$ cat src/rtl/ahb_mtx_in_stg.sv
// Per-master input stage of the L1 AHB bus matrix.
// Holds an address phase the output stage cannot take yet and stalls the master until it is accepted.
module ahb_mtx_in_stg #(
    parameter int ADDR_WIDTH = 32
) (
    input  logic                  HCLK,
    input  logic                  HRESET,
    input  logic                  HSELS,
    input  logic [ADDR_WIDTH-1:0] HADDRS,
    input  logic [1:0]            HTRANSS,
    input  logic                  HWRITES,
    input  logic [2:0]            HSIZES,
    input  logic [2:0]            HBURSTS,
    input  logic [3:0]            HPROTS,
    input  logic [3:0]            HMASTERS,
    input  logic                  HMASTLOCKS,
    input  logic                  HREADYS,
    output logic                  HREADYOUTS,
    output logic                  HRESPS,
    output logic                  sel_ip,
    output logic [ADDR_WIDTH-1:0] addr_ip,
    output logic [1:0]            trans_ip,
    output logic                  write_ip,
    output logic [2:0]            size_ip,
    output logic [2:0]            burst_ip,
    output logic [3:0]            prot_ip,
    output logic [3:0]            master_ip,
    output logic                  mastlock_ip,
    output logic                  held_tran_ip,
    input  logic                  active_ip,
    input  logic                  readymux_ip,
    input  logic                  readyout_ip,
    input  logic                  resp_ip
);

    logic                  new_tran;
    logic                  accept;
    logic                  pend;
    logic                  data_phase;
    logic                  held_sel;
    logic [ADDR_WIDTH-1:0] held_addr;
    logic [1:0]            held_trans;
    logic                  held_write;
    logic [2:0]            held_size;
    logic [2:0]            held_burst;
    logic [3:0]            held_prot;
    logic [3:0]            held_master;
    logic                  held_mastlock;

    assign new_tran = HSELS & HTRANSS[1] & HREADYS;
    assign accept   = active_ip & readymux_ip;

    always_ff @(posedge HCLK) begin
        if (HRESET) begin
            pend          <= 1'b0;
            data_phase    <= 1'b0;
            held_sel      <= 1'b0;
            held_addr     <= '0;
            held_trans    <= '0;
            held_write    <= 1'b0;
            held_size     <= '0;
            held_burst    <= '0;
            held_prot     <= '0;
            held_master   <= '0;
            held_mastlock <= 1'b0;
        end else begin
            if (pend) begin
                if (accept) begin
                    pend <= 1'b0;
                end
            end else if (new_tran && !accept) begin
                pend          <= 1'b1;
                held_sel      <= HSELS;
                held_addr     <= HADDRS;
                held_trans    <= HTRANSS;
                held_write    <= HWRITES;
                held_size     <= HSIZES;
                held_burst    <= HBURSTS;
                held_prot     <= HPROTS;
                held_master   <= HMASTERS;
                held_mastlock <= HMASTLOCKS;
            end

            if ((pend || new_tran) && accept) begin
                data_phase <= 1'b1;
            end else if (data_phase && readyout_ip) begin
                data_phase <= 1'b0;
            end
        end
    end

    always_comb begin
        sel_ip       = HSELS;
        addr_ip      = HADDRS;
        trans_ip     = HTRANSS;
        write_ip     = HWRITES;
        size_ip      = HSIZES;
        burst_ip     = HBURSTS;
        prot_ip      = HPROTS;
        master_ip    = HMASTERS;
        mastlock_ip  = HMASTLOCKS;
        held_tran_ip = HSELS & HTRANSS[1];
        if (pend) begin
            sel_ip       = held_sel;
            addr_ip      = held_addr;
            trans_ip     = held_trans;
            write_ip     = held_write;
            size_ip      = held_size;
            burst_ip     = held_burst;
            prot_ip      = held_prot;
            master_ip    = held_master;
            mastlock_ip  = held_mastlock;
            held_tran_ip = 1'b1;
        end
    end

    always_comb begin
        HREADYOUTS = 1'b1;
        if (pend) begin
            HREADYOUTS = 1'b0;
        end else if (data_phase) begin
            HREADYOUTS = readyout_ip;
        end
    end

    assign HRESPS = data_phase ? resp_ip : 1'b0;

    // The master only sees HREADYS high when this stage is ready, so a new transfer during a hold is a system error.
    assert property (@(posedge HCLK) disable iff (HRESET) !(pend && new_tran));

endmodule

$ cat config.mk
export PLATFORM = ihp-sg13g2
export DESIGN_NAME = ahb_mtx_in_stg
export DESIGN_NICKNAME = d
export VERILOG_FILES = /design/src/rtl/ahb_mtx_in_stg.sv
export SDC_FILE = /design/constraint.sdc
export NUM_CORES = 1
export LEC_CHECK = 0
export BUFFER_PORTS_ARGS = -buffer_cell sg13g2_buf_2
export CAP_MARGIN = 10
export CORE_MARGIN = 22
export CORE_UTILIZATION = 47
export CTS_CLUSTER_DIAMETER = 80
export DETAILED_ROUTE_END_ITERATION = 10
export PLACE_DENSITY = 0.78
export REMOVE_ABC_BUFFERS = 1
export SLEW_MARGIN = 20
export SYNTH_ARGS = -nofsm -noshare
export SYNTH_HDL_FRONTEND = slang
export SYNTH_SLANG_ARGS = --single-unit
$ cat constraint.sdc
create_clock -name HCLK -period 1.1 [get_ports HCLK]
set_clock_uncertainty 0.05 [all_clocks]
set_input_delay 0.22 -clock HCLK [delete_from_list [all_inputs] [get_ports HCLK]]
set_output_delay 0.22 -clock HCLK [all_outputs]
set_load 0.005 [all_outputs]
==> metrics, run 1 <==
grt Metal4 use=0%; Period Utilization, post-route=109%; Worst-Skew Late Latency=around 0.23 ns; most frequent cells in the layout=119 x buf_2, 100 x mux2_1, 99 x nor2b_1; Final Max Tran Viols=0; Post-Place Setup Slack=-0.232 ns; Routed WL=about 12 mm; R2R cell count=6; status=finished with violations; slew margin rel.=between 90% and 100%; post-synthesis sequential area ratio=between 40% and 50%; Post-route DRC=0; largest net degree at the start of global routing=9; final hold vios=0; #FFs+latches synth=53; I/O pin count=about 110; share of cells above drive strength 1=between 30% and 40%; htree depth=3; hold crit path type=in2reg; first-pass GRT wire length=18.1 mm; Core Region=about 0.012 mm^2; Worst R2R End=held_addr[28]; Cell variety after synth=16; Max Cap Violations=0; commonest non-fill, non-tap cell in the layout=buf_2; final setup vio count=52; Worst EP arrival=roughly 0.92 ns; setup TNS=-3.67 ns; Tap Count=0; Peak Freq=roughly 840 MHz; Initial Util=48.9%; GR Util Metal2=approximately 17%; Via density=between 4 and 5; syn avg cell area=19.3 um^2; fin crit period=1.19 ns; CP Class=reg2out; Clock Path Buffers=2; Critical Path Start Type=flop; ant diodes=0; via count of the routed design=~2500; # port buffers=111; WP data required=~0.83 ns; Die Span Y=between 150 and 200 um; CTS Sinks=53; gpl congestion=0.559; worst-margin pin slew=about 0.15 ns; num rows=28; Synth Instances=293; FILL cells=around 520; clk root buf=buf_4; Post-CTS Hold Buffers=0; GRT Max-Usage Layer=Metal2; Placed Area=~0.0073 mm^2; CTS tree=built; fin nets=~560; HPWL after DPL=roughly 9.5 mm; DR pass1 iterations=4; RR Startpoint=pend; RSZ-0062 raised after global routing=yes; R2R setup slack=0.04 ns; global-route usage over all layers=6.82%; post-route ant nets=0; total grt overflow=0; initial drt markers=76; clock transition at the registers of the reported paths=0.05 ns; die area=approximately 0.024 mm^2; Synth Warn #=1; Synth Cell Area=0.00567 mm^2; worst-case hold path end point=data_phase; Area growth syn-to-layout=41.5%; vias in the first global route=~2700; Cell Pwr Density=approximately 500 mW/mm^2; Setup WS post-layout=-0.0938 ns; Peak supply drop=approximately 0.0093 V; worst hold stages=3; max-fanout violation count=0; min-delay src=readyout_ip; Die X-Extent=154 um; routed len/inst=~24 um; failing checks=negative setup slack; initial antenna violation count=0; global routing usage on Metal3=11.1%; Final Cell Area=roughly 0.0080 mm^2; Leak=291 nW; nature of the critical path endpoint=primary output; CTS Buf Count=9; CP max FO=8
[timing repair]
action / CTS / global route
setup buffers: 5 / 7
pin swaps: 0 / 1
cloned: 0 / 0
endpoints found under the setup margin: 58 / 61
resized for setup: 28 / 11
[sequential cells by signal, indices dropped and copies added, names as in the netlist, 2 cells and up]
register / flops
held_addr: 32
held_burst: 3
held_master: 4
held_trans: 2
held_prot: 4
held_size: 3
[power breakdown]
| part | switching [mW] | internal (mW) |
|---|---|---|
| Clock | 0.403 | 0.310 |
| Sequential | 0.0187 | 2.67 |
| Combinational | 0.227 | 0.397 |
[cells by family after synthesis]
kind of cell           count (synthesis)  synth area share, %
buffers and inverters                 28                 3.94
muxes                                100                 32.0
other                                  1                0.128
AOI/OAI and AO/OA                      6                 1.09
DFF                                   53                 45.8
and+or+nand+nor                      105                 17.0
[synth_stat cells]
master      n  area [um^2]
a21o_1      2         25.4
a21oi_1     4         36.3
and2_1      2         18.1
buf_1      18          131
buf_2       3         27.2
buf_4       1         14.5
buf_8       1         23.6
dfrbpq_1   53         2600
inv_1       5         27.2
mux2_1    100         1810
nand3_1     1         9.07
nor2b_1    99          898
nor3_1      1         9.07
nor3_2      1         16.3
or3_1       1         12.7
tiehi       1         7.26
[per-layer routing]
metal	share of wire (%)	wire, um
Metal2	53	6290
Metal5	0	0
Metal3	45	5370
Metal4	1.3	151
[worst max-delay path, stage by stage, from the launching register on]
cell      delay, ns
dfrbpq_2       0.21
buf_8          0.09
buf_16         0.07
buf_16         0.07
mux2_1         0.16
buf_2          0.09
[area by class of cell]
class                           instances  area [um^2]  share of cell area, %
Inverter                                5         27.2                  0.339
Clock buffer                            9          131                   1.63
Timing Repair Buffer                  167         2020                   25.2
Multi-Input combinational cell        211         2840                   35.5
Clock inverter                          3         16.3                  0.204
Tie cell                               53          385                   4.80
Sequential cell                        53         2600                   32.4
[stage by stage]
step | std cells | hold slack [ns] | total power, mW | utilization [%]
after detailed placement | 478 | 0.233 | 3.28 | 63.3
after global placement | 476 | 0.226 | 3.26 | 63.2
after CTS | 495 | 0.128 | 4.03 | 68.0
final | 501 | 0.142 | 4.02 | 69.2
after global routing | 501 | 0.128 | 4.15 | 69.2
after floorplan | 322 | 0.213 | 3.01 | -
[how the worst max path moves through the flow]
stage / start / to / cells after the start
floorplan: pend / held_addr[0] / 2
global placement: HSELS / held_addr[31] / 6
detailed placement: HSELS / held_addr[6] / 7
CTS: pend / addr_ip[16] / 5
global route: pend / burst_ip[2] / 5
finish: pend / addr_ip[16] / 5
Note: power is estimated with default switching activity, not from simulation.
==> run 2: changes to the inputs <==
--- a/config.mk
+++ b/config.mk
@@ -11,6 +11,7 @@
 export CORE_UTILIZATION = 47
 export CTS_CLUSTER_DIAMETER = 80
 export DETAILED_ROUTE_END_ITERATION = 10
+export GPL_TIMING_DRIVEN = 0
 export PLACE_DENSITY = 0.78
 export REMOVE_ABC_BUFFERS = 1
 export SLEW_MARGIN = 20
==> run 2 against run 1 <==
  * The run still ends with negative setup slack unresolved
  * Utilization is 0.91 points lower
  * Worst setup slack worse by 0.037 ns
  * Die area stayed put
  * First-iteration DRC count is 28% higher
  * Largest cell class unchanged
==> metrics, run 2 (synthesis gave the netlist of run 1 again) <==
clk root buf=buf_4; RSZ-0062 raised after global routing=yes; status=finished with violations; WL Metal2=7.01 mm (+11%); htree depth=3 (unchanged); DR pass1 iterations=4 (unchanged); Tap Count=0 (unchanged); Initial Util=48.9% (unchanged); biggest regs=held_addr x32, held_master x4, held_prot x4; worst-margin pin slew=0.166 ns (+0.0163 ns); die area=0.0237 mm^2 (unchanged); CTS Sinks=53 (unchanged); Cell Pwr Density=510 mW/mm^2 (+1.6%); routed len/inst=25.2 um (+6.7%); hold crit path type=in2reg; Final Cell Area=0.00791 mm^2 (-1.3%); failing checks=negative setup slack; nature of the critical path endpoint=primary output; Die Span Y=154 um (unchanged); Worst EP arrival=0.96 ns (+0.04 ns); Placed Area=0.00712 mm^2 (-2.8%); Post-route DRC=0 (unchanged); first-pass GRT wire length=18.7 mm (+3.6%); fin crit period=1.23 ns (+0.0368 ns); fin nets=548 (-1.8%); largest net degree at the start of global routing=9 (unchanged); global-route usage over all layers=7.08% (+0.26 points); initial drt markers=97 (+28%); Peak supply drop=0.00641 V (-31%); DR WL Metal4=94 um (-38%); Core Region=0.0116 mm^2 (unchanged); most frequent cells in the layout=112 x buf_2, 100 x mux2_1, 99 x nor2b_1; ant diodes=0 (unchanged); CTS tree=built; final hold vios=0 (unchanged); Worst-Skew Late Latency=0.23 ns (about the same); Final Max Tran Viols=0 (unchanged); Critical Path Start Type=flop; total grt overflow=0 (unchanged); vias in the first global route=2732 (-0.26%); CTS Buf Count=9 (unchanged); Overall Power=4.03 mW (+0.24%); commonest non-fill, non-tap cell in the layout=buf_2; Peak Freq=813 MHz (-3.0%); R2R setup slack=-0.07 ns (-0.11 ns); # port buffers=111 (unchanged); FILL cells=561 (+7.5%); Area growth syn-to-layout=39.7%; largest register by flop count=held_addr; Leak=289 nW (-0.72%); HPWL after DPL=9.71 mm (+2.1%); clock transition at the registers of the reported paths=0.05 ns (about the same); WP data required=0.83 ns (about the same); Routed WL=12.4 mm (+4.6%); num rows=28 (unchanged); share of cells above drive strength 1=29.7% (-0.80 points); post-route ant nets=0 (unchanged); sequential cell area=0.00260 mm^2 (unchanged); max reg flops=32 (unchanged); gpl congestion=0.557 (-0.41%); Max Cap Violations=0 (unchanged); CP max FO=8 (unchanged); setup TNS=-7.08 ns (-3.41 ns); max-fanout violation count=0 (unchanged); slew margin rel.=93.4% (-0.65 points); Die X-Extent=154 um (unchanged); multi-input logic area=0.00284 mm^2 (-0.19%); CP Class=reg2out; initial antenna violation count=0 (unchanged); Via density=4.97 (+0.31%); worst hold margin=0.141 ns (-0.000630 ns); Period Utilization, post-route=112% (+3.3 points); Setup WS post-layout=-0.131 ns (-0.0368 ns); I/O pin count=112 (unchanged); final setup vio count=98 (+88%); via count of the routed design=2440 (-1.7%); Clock Path Buffers=2 (unchanged); Metal3 routed WL=5.25 mm (-2.2%)
-- run 2: repair_timing --
action | CTS | global route
setup buffers | 6 | 8
pin swaps | 1 | 0
resized for setup | 59 | 10
endpoints found under the setup margin | 106 | 102
hold buffers | 0 | 0
-- run 2: path summary, 6_finish.rpt --
path	startpoint	endpoint	cells past startpoint
min	readyout_ip	data_phase	3
max	pend	addr_ip[0]	4
min reg2reg	held_sel	held_sel	2
max reg2reg	pend	held_addr[0]	8
-- run 2: area by class of cell --
cell class,instances,area share (%)
timing repair buffer,157,24.2
tie,53,4.86
inverter,5,0.344
clock buffer,9,1.65
clock inverter,3,0.206
sequential,53,32.8
multi-input combinational,211,35.9
-- run 2: metrics by stage --
| stage | setup WS (ns) | cells | utilization (%) |
|---|---|---|---|
| after floorplan | -1.57 | 322 | - |
| after global placement | -2.50 | 433 | 59.2 |
| after detailed placement | -0.835 | 470 | 61.5 |
| after CTS | -0.140 | 485 | 67.0 |
| after global routing | -0.196 | 491 | 68.3 |
| final | -0.131 | 491 | 68.3 |
-- run 2: where the power goes --
group / switching, mW / internal [mW]
logic: 0.232 / 0.385
clock network: 0.421 / 0.310
registers: 0.0186 / 2.67
-- run 2: worst max-delay path, stage by stage, from the launching register on --
cell and delay [ns]:
dfrbpq_2 0.24, buf_8 0.11, buf_4 0.13, mux2_1 0.18, buf_2 0.08
-- run 2: per-layer routing --
metal / global-route usage (%) / share of wire (%)
Metal4: 0 / 0.76
Metal3: 10.8 / 43
Metal5: 0 / 0
Metal2: 18.5 / 57
==> run 3: changes to the inputs <==
--- a/config.mk
+++ b/config.mk
@@ -8,11 +8,11 @@
 export BUFFER_PORTS_ARGS = -buffer_cell sg13g2_buf_2
 export CAP_MARGIN = 10
 export CORE_MARGIN = 22
-export CORE_UTILIZATION = 47
+export CORE_UTILIZATION = 52
 export CTS_CLUSTER_DIAMETER = 80
 export DETAILED_ROUTE_END_ITERATION = 10
 export GPL_TIMING_DRIVEN = 0
-export PLACE_DENSITY = 0.78
+export PLACE_DENSITY = 0.82
 export REMOVE_ABC_BUFFERS = 1
 export SLEW_MARGIN = 20
 export SYNTH_ARGS = -nofsm -noshare
==> constraint.sdc (replaced) <==
create_clock -name HCLK -period 1.3 [get_ports HCLK]
set_clock_uncertainty 0.05 [all_clocks]
set_input_delay 0.26 -clock HCLK [delete_from_list [all_inputs] [get_ports HCLK]]
set_output_delay 0.26 -clock HCLK [all_outputs]
set_load 0.005 [all_outputs]
==> run 3 against run 2 <==
  * The flow now finishes without violations
  * Routed wire length down 0.27%
  * Power down 17%
  * Via count down 0.20%
  * Worst setup slack better by 0.15 ns
  * Cell count down 1.2%
  * Non-clock buffer count down 6
  * Clock power down 17%
  * Combinational power down 23%
  * Worst hold slack better by 0.032 ns
  * Register-to-register slack better by 0.09 ns
  * Largest cell class unchanged
==> metrics, run 3 (synthesis gave the netlist of run 1 again) <==
Die Span Y=148 um (-3.5%); RR Startpoint=pend; DR pass1 iterations=4 (unchanged); clk root buf=buf_4; slew margin rel.=92.8% (-0.57 points); final core occ=70.7% (+2.3 points); Critical Path Start Type=flop; worst-case hold path end point=data_phase; most frequent cells in the layout=115 x buf_2, 100 x mux2_1, 99 x nor2b_1; biggest regs=held_addr x32, held_master x4, held_prot x4; setup TNS=0 ns (+7.08 ns); vias in the first global route=2653 (-2.9%); Net Sw Frac=16.4% (-0.26 points); min-delay src=readyout_ip; Post-route DRC=0 (unchanged); CP max FO=8 (unchanged); global-route usage over all layers=7.65% (+0.57 points); worst hold stages=3 (unchanged); commonest non-fill, non-tap cell in the layout=buf_2; WP data required=1.37 ns (+0.54 ns); Routed WL=12.3 mm (-0.27%); Int Power=2.81 mW (-16%); Tap Count=0 (unchanged); fin nets=542 (-1.1%); max-fanout violation count=0 (unchanged); placed insts=467 (-0.64%); Die X-Extent=148 um (-3.5%); post-route ant nets=0 (unchanged); CTS Buf Count=9 (unchanged); fin crit period=roughly 1.3 ns; routed len/inst=25.4 um (+0.97%); RSZ-0062 raised after global routing=yes; Leak=243 nW (-16%); largest register by flop count=held_addr; Clock Path Buffers=2 (unchanged); Peak Freq=between 700 and 800 MHz; ant diodes=0 (unchanged); Post-Place Setup Slack=-0.677 ns (+0.158 ns); htree depth=3 (unchanged); DR WL Metal4=171 um (+82%); worst-margin pin slew=0.180 ns (+0.0143 ns); Comb pwr share=14.2% (-1.1 points); Final Non-Filler Cells=485 (-1.2%); CP Class=reg2reg; Period Utilization, post-route=between 90% and 100%; R2R cell count=7 (-1); initial antenna violation count=0 (unchanged); clock transition at the registers of the reported paths=0.05 ns (about the same); max reg flops=32 (unchanged); first-pass GRT wire length=18.4 mm (-1.8%); via count of the routed design=2435 (-0.20%); part of the power in the clock network=18.1% (about the same); Switching Power=0.551 mW (-18%); Peak supply drop=0.00764 V (+19%); Initial Util=53.3% (+4.4 points); largest net degree at the start of global routing=9 (unchanged); # port buffers=111 (unchanged); initial drt markers=80 (-18%); status=finished clean; Metal3 routed WL=4.99 mm (-4.9%); final setup vio count=0 (-100%); nature of the critical path endpoint=flop; Max Cap Violations=0 (unchanged); num rows=27 (-3.6%); gpl congestion=0.559 (+0.40%); Area growth syn-to-layout=32.6%; Core Region=0.0106 mm^2 (-8.2%); Via density=5.02 (+1.0%); I/O pin count=112 (unchanged); share of cells above drive strength 1=28.9% (-0.87 points); Cell Pwr Density=447 mW/mm^2 (-12%); HPWL after DPL=9.82 mm (+1.0%); Worst R2R End=held_master[1]; die area=0.0220 mm^2 (-6.9%); Reg power frac=67.7% (+1.1 points); CTS Sinks=53 (unchanged); Setup WS post-layout=0.0230 ns (+0.153 ns); worst hold margin=0.173 ns (+0.0317 ns); total grt overflow=0 (unchanged); hold crit path type=in2reg; WL Metal2=7.16 mm (+2.1%); final hold vios=0 (unchanged); CTS tree=built; Worst-Skew Late Latency=0.23 ns (about the same); R2R setup slack=0.02 ns (+0.09 ns); Worst EP arrival=1.35 ns (+0.39 ns); Final Max Tran Viols=0 (unchanged); Post-CTS Hold Buffers=0 (unchanged)
run 3: cell count changes in the layout (fill, tap and decap cells not counted):
cell and change:
buf_16 -10, buf_2 +3, buf_8 +1
run 3: cell type report:
cell class              instances  area (um^2)
clock inverters                 3         16.3
clock buffers                   9          131
multi-input cells             211         2840
fillers                       506         3120
inverters                       5         27.2
repair buffers                151         1520
tie cells                      53          385
flip-flops and latches         53         2600
run 3: worst max-delay path by stage:
| stage | from | end | slack (ns) |
|---|---|---|---|
| final | pend | held_master[1] | 0.02 |
| after detailed placement | pend | held_burst[0] | -0.68 |
| after global placement | pend | held_master[1] | -2.29 |
| after floorplan | pend | held_addr[0] | -1.37 |
| after global routing | pend | held_master[1] | -0.04 |
| after CTS | pend | addr_ip[2] | -0.01 |
run 3: power by group through the flow:
stage / clock network (mW) / logic [mW] / registers [mW]
4_1_cts: 0.635 / 0.464 / 2.27
5_1_grt: 0.699 / 0.517 / 2.27
3_3_place_gp: 0 / 0.433 / 2.32
2_1_floorplan: 0 / 0.234 / 2.31
6_report: 0.609 / 0.477 / 2.27
3_5_place_dp: 0 / 0.447 / 2.30
run 3: what timing repair did:
action                     CTS  global route
pin swaps                    0             0
setup buffers                1             6
resized for setup           31            10
setup endpoints to repair  102            43
run 3: worst max-delay path, stage by stage, from the launching register on:
cell and delay, ns:
dfrbpq_2 0.24, buf_8 0.10, buf_8 0.09, nor3_2 0.15, buf_8 0.13, buf_4 0.14, buf_8 0.11, mux2_1 0.15
run 3: routing by layer:
metal   vias to the layer above  global-route usage [%]  part of all wire, %
Metal5                        -                       0                    0
Metal4                        0                  0.0852                  1.4
Metal3                       31                    11.0                   41
Metal2                     1054                    20.8                   58
Metal1                     1350                       -                    -
run 3: through the flow:
stage	total power [mW]	area [um^2]
detailed placement	2.75	7100
finish	3.36	7510
global route	3.49	7510
global placement	2.75	6850
CTS	3.37	7390
floorplan	2.54	5850
